==> config.mk <==
export PLATFORM = ihp-sg13g2
export DESIGN_NAME = rnd_postproc_flat
export DESIGN_NICKNAME = d
export VERILOG_FILES = /design/src/rtl/rnd_postproc_if.sv /design/src/rtl/rnd_postproc.sv /design/src/flat_wrapper.sv
export SDC_FILE = /design/constraint.sdc
export NUM_CORES = 1
export LEC_CHECK = 0
export BUFFER_PORTS_ARGS = -buffer_cell sg13g2_buf_2
export CAP_MARGIN = 5
export CELL_PAD_IN_SITES_DETAIL_PLACEMENT = 1
export CELL_PAD_IN_SITES_GLOBAL_PLACEMENT = 2
export CORE_ASPECT_RATIO = 0.8
export CORE_MARGIN = 25
export CORE_UTILIZATION = 25
export CTS_CLUSTER_SIZE = 4
export DETAILED_ROUTE_END_ITERATION = 6
export HOLD_SLACK_MARGIN = 0.05
export PLACE_DENSITY = 0.6
export SYNTH_ARGS = -nofsm -noshare
export SYNTH_HDL_FRONTEND = slang
export SYNTH_SLANG_ARGS = --single-unit
==> constraint.sdc <==
create_clock -name clk -period 4.5 [get_ports clk]
set_clock_uncertainty 0.2 [all_clocks]
set_input_delay 0.225 -clock clk [delete_from_list [all_inputs] [get_ports clk]]
set_output_delay 0.225 -clock clk [all_outputs]
set_load 0.05 [all_outputs]
==> src/rtl/rnd_postproc_if.sv <==
// Output byte stream of the random post-processor.
// Valid/ready handshake between producer and consumer.
interface rnd_postproc_if;
   logic [7:0] out_data;
   logic       out_valid;
   logic       out_ready;

   modport master (
      output out_data,
      output out_valid,
      input  out_ready
   );

   modport slave (
      input  out_data,
      input  out_valid,
      output out_ready
   );
endinterface

==> src/rtl/rnd_postproc.sv <==
// Raw TRNG post-processing: repetition-count health test,
// von Neumann debias, byte assembly and output byte FIFO.
module rnd_postproc #(
   parameter int FIFO_DEPTH = 4,
   parameter int RCT_LIMIT  = 32
) (
   input  logic       clk,
   input  logic       rstn,
   input  logic       raw_valid,
   input  logic       raw_bit,
   input  logic       clr_fail,
   output logic       health_fail,
   output logic [7:0] drop_cnt,
   rnd_postproc_if.master out_if
);

   localparam int AW = (FIFO_DEPTH > 1) ? $clog2(FIFO_DEPTH) : 1;
   localparam int CW = AW + 1;
   localparam logic [7:0] LIM = 8'(RCT_LIMIT);

   typedef enum logic {
      EMPTY,
      HAVE_FIRST
   } deb_state_e;

   logic [7:0] run_q, run_d;
   logic       prev_q;
   logic       trip, halt;

   always_comb begin
      run_d = run_q;
      if (run_q == 8'd0 || raw_bit != prev_q)
         run_d = 8'd1;
      else if (run_q != LIM)
         run_d = run_q + 8'd1;
   end

   // the tripping sample itself is already excluded from debiasing
   assign trip = raw_valid & ~clr_fail & (run_d == LIM);
   assign halt = health_fail | trip;

   always_ff @(posedge clk or negedge rstn) begin
      if (!rstn) begin
         run_q       <= 8'd0;
         prev_q      <= 1'b0;
         health_fail <= 1'b0;
      end else if (clr_fail) begin
         run_q       <= 8'd0;
         prev_q      <= 1'b0;
         health_fail <= 1'b0;
      end else if (raw_valid) begin
         run_q  <= run_d;
         prev_q <= raw_bit;
         if (trip)
            health_fail <= 1'b1;
      end
   end

   deb_state_e state_q, state_d;
   logic       first_q, first_d;
   logic       deb_valid;

   always_comb begin
      state_d   = state_q;
      first_d   = first_q;
      deb_valid = 1'b0;
      if (clr_fail || halt) begin
         state_d = EMPTY;
      end else if (raw_valid) begin
         unique case (state_q)
            EMPTY: begin
               state_d = HAVE_FIRST;
               first_d = raw_bit;
            end
            HAVE_FIRST: begin
               state_d   = EMPTY;
               deb_valid = (first_q != raw_bit);
            end
            default: state_d = EMPTY;
         endcase
      end
   end

   always_ff @(posedge clk or negedge rstn) begin
      if (!rstn) begin
         state_q <= EMPTY;
         first_q <= 1'b0;
      end else begin
         state_q <= state_d;
         first_q <= first_d;
      end
   end

   // pair 1,0 -> 1 and 0,1 -> 0, so the debiased bit is the first bit
   logic [6:0] asm_q;
   logic [2:0] bcnt_q;
   logic       push_req;
   logic [7:0] push_byte;

   assign push_req  = deb_valid & (bcnt_q == 3'd7);
   assign push_byte = {asm_q, first_q};

   always_ff @(posedge clk or negedge rstn) begin
      if (!rstn) begin
         asm_q  <= 7'd0;
         bcnt_q <= 3'd0;
      end else if (clr_fail || halt) begin
         asm_q  <= 7'd0;
         bcnt_q <= 3'd0;
      end else if (deb_valid) begin
         asm_q  <= {asm_q[5:0], first_q};
         bcnt_q <= bcnt_q + 3'd1;
      end
   end

   logic [7:0]    mem [FIFO_DEPTH];
   logic [AW-1:0] wr_ptr, rd_ptr;
   logic [CW-1:0] count_q;
   logic          full, pop, push, drop;

   assign full = (count_q == CW'(FIFO_DEPTH));
   assign pop  = out_if.out_valid & out_if.out_ready;
   assign push = push_req & (~full | pop);
   assign drop = push_req & full & ~pop;

   assign out_if.out_valid = (count_q != '0);
   assign out_if.out_data  = out_if.out_valid ? mem[rd_ptr] : 8'h00;

   always_ff @(posedge clk) begin
      if (push)
         mem[wr_ptr] <= push_byte;
   end

   always_ff @(posedge clk or negedge rstn) begin
      if (!rstn) begin
         wr_ptr   <= '0;
         rd_ptr   <= '0;
         count_q  <= '0;
         drop_cnt <= 8'd0;
      end else begin
         if (push)
            wr_ptr <= wr_ptr + AW'(1);
         if (pop)
            rd_ptr <= rd_ptr + AW'(1);
         unique case ({push, pop})
            2'b10:   count_q <= count_q + CW'(1);
            2'b01:   count_q <= count_q - CW'(1);
            default: count_q <= count_q;
         endcase
         if (drop && drop_cnt != 8'hFF)
            drop_cnt <= drop_cnt + 8'd1;
      end
   end

endmodule

==> src/flat_wrapper.sv <==
// flat-port wrapper written by rule: the top's interface ports become plain ports
module rnd_postproc_flat 
#(
   parameter int FIFO_DEPTH = 4,
   parameter int RCT_LIMIT  = 32
)
  (clk, rstn, raw_valid, raw_bit, clr_fail, health_fail, drop_cnt, out_if_out_data, out_if_out_valid, out_if_out_ready);
  rnd_postproc_if out_if_i ();
  input  logic clk;
  input  logic rstn;
  input  logic raw_valid;
  input  logic raw_bit;
  input  logic clr_fail;
  output logic health_fail;
  output logic [7:0] drop_cnt;
  output wire logic [$bits(out_if_i.out_data)-1:0] out_if_out_data;
  output wire logic [$bits(out_if_i.out_valid)-1:0] out_if_out_valid;
  input wire logic [$bits(out_if_i.out_ready)-1:0] out_if_out_ready;
  assign out_if_out_data = out_if_i.out_data;
  assign out_if_out_valid = out_if_i.out_valid;
  assign out_if_i.out_ready = out_if_out_ready;
  rnd_postproc #(.FIFO_DEPTH(FIFO_DEPTH), .RCT_LIMIT(RCT_LIMIT)) u_core (.clk(clk), .rstn(rstn), .raw_valid(raw_valid), .raw_bit(raw_bit), .clr_fail(clr_fail), .health_fail(health_fail), .drop_cnt(drop_cnt), .out_if(out_if_i));
endmodule
==> summary.md, run 1 <==
| Metric | Value |
|---|---|
| Leak | 1027 nW |
| Cell variety after synth | 32 |
| Total CTS buffers | 17 |
| Area post-placement | 6516 um^2 |
| Clock Latency Late Sink | 290 ps |
| Max-slew violations | 0 |
| Clock-pin slew of the registers on the worst-case setup and hold paths | 30 ps |
| # diodes | 0 |
| # hold bufs at CTS | 5 |
| Area of the mapped netlist | 6049 um^2 |
| Crit start category | input port |
| WP data required | 4480 ps |
| R2r endpoint | u_core.mem[0][0] |
| Root buffer cell | buf_8 |
| DRT Wirelength | 11.17 mm |
| RSZ-0062 raised after global routing | no |
| Setup TNS | 0 ps |
| Status | finished, violations left |
| Number of port buffers | 23 |
| Ratio of cells with drive above 1 in the final layout | 11.63% |
| Final hold vios | 0 |
| CTS tree | built |
| Sink Count | 69 |
| Final Hold Slack | 82.13 ps |
| Post_cts resized | 0 |
| Max-cap violation count | 0 |
| Final ANT Viol Nets | 0 |
| CTS max path bufs | 2 |
| Drt drc | 0 |
| Final min period | 2218 ps |
| IO Count | 24 |
| Design area | 7406 um^2 |
| Critical path peak fanout | 8 |
| Largest net degree at the start of global routing | 17 |
| Fill count | 1613 |
| Rows | 36 |
| Overall Power | 0.001760 W |
| Final setup fails | 0 |
| Hold depth | 1 |
| Antenna violations before repair | 0 |
| Die width | 223.9 um |
| CP Cell Sequence | dlygate4sd3_1 -> buf_2 -> xor2_1 -> and3_2 -> nand4_1 -> buf_1 -> or3_1 -> nor3_2 -> mux2_1 |
| Worst Max-Slew Pin Slew | 576.1 ps |
| Failing checks | max-fanout violations |
| Final core utilization | 31.41% |
| YS warnings | 1 |
| Buffer count from post-CTS setup fixing | 0 |
| First-pass GRT wire length | 17.78 mm |
| Via count | 2328 |
| Tapcell Cnt | 0 |
| R2R cell count | 7 |
| Biggest cell delay along the critical path | 400 ps |
| Mapped Cells | 294 |
| Dominant synthesized flop cell | dfrbpq_1 |
| Register area share after synthesis | 55.88% |
| Tightest Hold Check Type | flip-flop to flip-flop |
| Routed len/inst | 28.85 um |
| CP Class | input port to flip-flop |
| Iteration-0 DRC Markers | 117 |
| GR Overflow Total | 0 |
| First-pass DRT Iterations | 4 |
| Worst slew margin | 77.02% |
| Starting Density | 25.65% |
| Syn avg cell area | 20.58 um^2 |
| Vias/cell | 6.016 |
| DP HPWL | 8.081 mm |
| Fin crit share | 49.29% |
| Reg-to-reg startpoint | u_core.first_q |
| Final Net Count | 384 |
| Flop2flop setup slack | 2400 ps |
| Die height | 189.1 um |
| Yosys reg bits | 69 |
| Crit end category | flip-flop |
| Hold worst-path end | u_core.rd_ptr[1] |
| Commonest non-fill, non-tap cells in the layout | dfrbpq_1, mux2_1, tiehi, nand2_1, buf_2 |
| H-tree depth | 4 |
| Commonest non-fill, non-tap cell in the layout | dfrbpq_1 |
| Gr usage total | 3.713% |
| Max Freq | 450.8 MHz |
| CORE AREA | 23580 um^2 |
| Final weighted congestion in routability-driven placement | 0.4869 |
| Area grow syn2layout | 22.44% |
| Arr. time, crit path | 2190 ps |
| Pwr/cell area | 237.6 nW/um^2 |
| Crit-path slowest cell | nor3_2 |
| Hold_sp | u_core.rd_ptr[1] |
| Pins over their fanout limit | 1 |
| Die area | 42350 um^2 |
| Max rail drop VDD | 4.190 mV |
| Vias in the first global route | 2649 |
Yosys cell counts, types with 3 or more instances:
cell | n | share of area (%)
a21oi_1 | 17 | 2.5
a22oi_1 | 6 | 1.1
and3_1 | 3 | 0.63
and4_1 | 4 | 0.96
buf_1 | 9 | 1.1
dfrbpq_1 | 69 | 56
inv_1 | 8 | 0.72
mux2_1 | 36 | 11
mux4_1 | 8 | 5.0
nand2_1 | 28 | 3.4
nand2b_1 | 5 | 0.75
nand3_1 | 13 | 1.9
nand4_1 | 3 | 0.54
nor2_1 | 21 | 2.5
nor2b_1 | 8 | 1.2
nor3_1 | 7 | 1.0
nor4_1 | 4 | 0.72
o21ai_1 | 13 | 1.9
or4_1 | 3 | 0.72
xnor2_1 | 8 | 1.9
xor2_1 | 5 | 1.2
worst max-delay path, delay by kind of cell:
family | cells | cell delay, ps
XOR/XNOR | 1 | 130
multiplexers | 1 | 250
AND/OR/NAND/NOR | 4 | 960
buffers and inverters | 3 | 630
stage by stage:
stage	std cells	setup WS, ps
after global routing	387	2118
after global placement	354	2318
after floorplan	325	2791
after detailed placement	354	2311
final	387	2282
after CTS	387	2242
how the worst max path moves through the flow:
stage                        to  cells past startpoint  slack, ps                from
3_5_place_dp   u_core.mem[0][0]                      8       2310             raw_bit
5_1_grt        u_core.mem[0][0]                      9       2120             raw_bit
3_3_place_gp   u_core.mem[0][6]                      8       2320             raw_bit
4_1_cts        u_core.mem[0][3]                      9       2240             raw_bit
2_1_floorplan  u_core.mem[1][0]                      7       2790  u_core.health_fail
6_report       u_core.mem[0][0]                      9       2280             raw_bit
kinds of logic (layout without fill, tap and decap cells):
group                     after synthesis  after routing  share of synthesized area, %
and+or+nand+nor                       107            107                         16.23
other                                   1             32                        0.1200
DFF                                    69             69                         55.88
buffers and inverters                  20             82                         2.340
AOI/OAI and AO/OA                      40             40                         6.475
xor gates and xnor gates               13             13                         3.119
muxes                                  44             44                         15.84
cell type report:
type / count / area (um^2) / area share (%)
clock buffers: 17 / 749.3 / 10.12
clock inverters: 11 / 59.88 / 0.8084
inverters: 8 / 43.55 / 0.5879
multi-input cells: 204 / 2520 / 34.03
flip-flops and latches: 69 / 3380 / 45.64
tie cells: 32 / 232.2 / 3.136
repair buffers: 46 / 420.9 / 5.683
power by group:
group	total, W	switching, W	internal (W)
clock network	0.000762	0.000223	0.000538
registers	0.000860	0.0000134	0.000847
logic	0.000137	0.0000474	0.0000895
sequential cells by signal (all words and copies together) (netlist names):
name	count
u_core.asm_q	7
u_core.prev_q	1
u_core.mem	32
u_core.run_q	8
u_core.bcnt_q	3
u_core.state_q	1
u_core.rd_ptr	2
u_core.health_fail	1
u_core.drop_cnt	8
u_core.first_q	1
u_core.wr_ptr	2
u_core.count_q	3
per-layer routing:
layer   routed length, um  GRT usage [%]  vias to the layer above
Metal1                  -              -                     1256
Metal2               5492          8.046                     1055
Metal3               5490          6.734                       17
Metal4                181         0.2053                        0
Metal5                  0              0                        -
Note: power is estimated with default switching activity, not from simulation.
==> inputs of run 2 (changes only) <==
Settings changed: PLACE_DENSITY 0.6 to 0.61.
Clock period 4.5 ns to 2 ns, I/O delays scaled along.
==> run 2 against run 1 <==
  * The flow still finishes with violations (max-fanout violations)
  * Clock power up 130%
  * First-iteration DRC count down 44%
  * Combinational power up 110%
  * Cell count up 1.0%
  * Design area up 0.51%
  * Global-route usage about the same
  * Setup slack worse by 2100 ps
  * Critical path depth down 2
  * Sequential power up 130%
  * Power up 130%
  * Sequential cell count unchanged
  * Highest routed layer unchanged
==> summary.md, run 2 (synthesis gave the netlist of run 1 again) <==
| Metric | Value |
|---|---|
| Number of flip-flops in the largest register | 32 (unchanged) |
| Crit start category | flip-flop |
| DP Worst Slack | 164.1 ps (-2147 ps) |
| # diodes | 0 (unchanged) |
| Commonest non-fill, non-tap cell in the layout | dfrbpq_1 |
| Vias in the first global route | 2749 (+3.8%) |
| CP Class | flip-flop to flip-flop |
| Number of port buffers | 23 (unchanged) |
| Die area | 42350 um^2 (unchanged) |
| Biggest cell delay along the critical path | 270 ps (-130 ps) |
| Worst slew margin | 83.09% (+6.1 points) |
| Final ANT Viol Nets | 0 (unchanged) |
| GR Overflow Total | 0 (unchanged) |
| Most flop-heavy register | u_core.mem |
| Routed len/inst | 28.28 um (-2.0%) |
| First-pass GRT wire length | 17.73 mm (-0.28%) |
| Antenna violations before repair | 0 (unchanged) |
| Max rail drop VDD | 6.530 mV (+56%) |
| Pins over their fanout limit | 1 (unchanged) |
| Setup TNS | 0 ps (unchanged) |
| Max-cap violation count | 0 (unchanged) |
| Final worst-path setup slack | 178.7 ps (-2103 ps) |
| Ratio of cells with drive above 1 in the final layout | 12.79% (+1.2 points) |
| Arr. time, crit path | 1790 ps (-400 ps) |
| Drt drc | 0 (unchanged) |
| Largest net degree at the start of global routing | 17 (unchanged) |
| Fill count | 1612 (-0.062%) |
| Wire length on Metal3 | 5.527 mm (+0.67%) |
| H-tree depth | 4 (unchanged) |
| Area grow syn2layout | 23.07% |
| Rows | 36 (unchanged) |
| Crit-path slowest cell | nor4_2 |
| Die height | 189.1 um (unchanged) |
| DRT Metal2 WL | 5.452 mm (-0.73%) |
| Failing checks | max-fanout violations |
| CTS max path bufs | 2 (unchanged) |
| Via count | 2355 (+1.2%) |
| Iteration-0 DRC Markers | 65 (-44%) |
| Fin crit share | 91.07% |
| Tightest Hold Check Type | flip-flop to flip-flop |
| Post_cts resized | 0 (unchanged) |
| Pwr/cell area | 532.7 nW/um^2 (+120%) |
| CP most frequent cell | nand4_1 |
| DP HPWL | 7.934 mm (-1.8%) |
| Tapcell Cnt | 0 (unchanged) |
| Starting Density | 25.65% (unchanged) |
| Total CTS buffers | 17 (unchanged) |
| Clock Latency Late Sink | 290 ps (about the same) |
| CORE AREA | 23580 um^2 (unchanged) |
| Status | finished, violations left |
| Critical path peak fanout | 7 (-1) |
| CTS tree | built |
| Commonest non-fill, non-tap cells in the layout | dfrbpq_1, mux2_1, tiehi, nand2_1, buf_2 |
| Final setup fails | 0 (unchanged) |
| Gr usage total | 3.686% (-0.027 points) |
| Final Net Count | 388 (+1.0%) |
| Max-slew violations | 0 (unchanged) |
| Sink Count | 69 (unchanged) |
| Die width | 223.9 um (unchanged) |
| DRT Wirelength | 11.06 mm (-0.95%) |
| Top Registers | u_core.mem (32), u_core.drop_cnt (8), u_core.run_q (8) |
| Metal4 WL post-DR | 79 um (-56%) |
| First-pass DRT Iterations | 4 (unchanged) |
| RSZ-0062 raised after global routing | no |
| Leak | 1028 nW (about the same) |
| IO Count | 24 (unchanged) |
| Crit end category | flip-flop |
| Final core utilization | 31.57% (+0.16 points) |
| Vias/cell | 6.023 (+0.12%) |
| Clock-pin slew of the registers on the worst-case setup and hold paths | 30 ps (about the same) |
| Max Freq | 549.1 MHz |
| WP data required | 1970 ps (-2510 ps) |
| Worst Max-Slew Pin Slew | 424.1 ps (-152.0 ps) |
| Root buffer cell | buf_8 |
| CP Cell Sequence | xor2_1 -> and3_2 -> nand4_1 -> buf_1 -> nor4_2 -> nand4_1 -> xnor2_1 |
| Final min period | 1821 ps |
| Final hold vios | 0 (unchanged) |
| Final weighted congestion in routability-driven placement | 0.4812 (-1.2%) |
| Final Hold Slack | 103.9 ps (+21.73 ps) |
-- run 2: cell count changes in the layout (fill, tap and decap cells not counted) --
cell and delta:
buf_1 -1, buf_2 +5
-- run 2: what timing repair did --
item / in CTS / in global routing
hold endpoints to repair: 32 / 0
setup buffers: 0 / 0
hold buffers: 5 / 0
-- run 2: final timing paths --
kind | end | start | depth (start not counted) | slack (ps)
max | u_core.drop_cnt[5] | u_core.first_q | 7 | 180
min | u_core.drop_cnt[7] | u_core.drop_cnt[7] | 1 | 100
max reg2reg | u_core.drop_cnt[5] | u_core.first_q | 7 | 180
min reg2reg | u_core.drop_cnt[7] | u_core.drop_cnt[7] | 1 | 100
max in group asynchronous | u_core.wr_ptr[0] | rstn | 4 | 920
min in group asynchronous | u_core.drop_cnt[2] | rstn | 2 | 190
-- run 2: cell type report --
cell class / instances / area (um^2) / share of cell area [%]
Timing Repair Buffer: 50 / 459.0 / 6.166
Sequential cell: 69 / 3380 / 45.41
Tie cell: 32 / 232.2 / 3.120
Clock inverter: 11 / 59.88 / 0.8043
Multi-Input combinational cell: 204 / 2520 / 33.85
Clock buffer: 17 / 749.3 / 10.07
Inverter: 8 / 43.55 / 0.5849
-- run 2: worst max-delay path: cells and delay by family (launching register included) --
family                 cells  cell delay, ps
XOR/XNOR                   2             260
buffers and inverters      1             180
flip-flops                 1             240
AND/OR/NAND/NOR            4             820
-- run 2: routing by layer --
layer / vias up / part of all wire (%) / track usage (%)
Metal1: 1271 / - / -
Metal4: 0 / 0.71 / 0.05131
Metal5: - / 0 / 0
Metal3: 11 / 50 / 6.734
Metal2: 1073 / 49 / 8.077
-- run 2: metrics by stage --
stage	power, W	std cells	instance area (um^2)
final	0.003966	391	7444
after detailed placement	0.002261	358	6554
after floorplan	0.002196	325	6274
after global placement	0.002260	358	6554
after global routing	0.004086	391	7444
after CTS	0.004007	391	7444
-- run 2: power breakdown --
group / switching (W) / total (W) / internal (W)
clock network: 0.000511 / 0.00172 / 0.00121
registers: 0.0000514 / 0.00196 / 0.00191
logic: 0.0000847 / 0.000286 / 0.000201
total: 0.000647 / 0.00397 / 0.00332
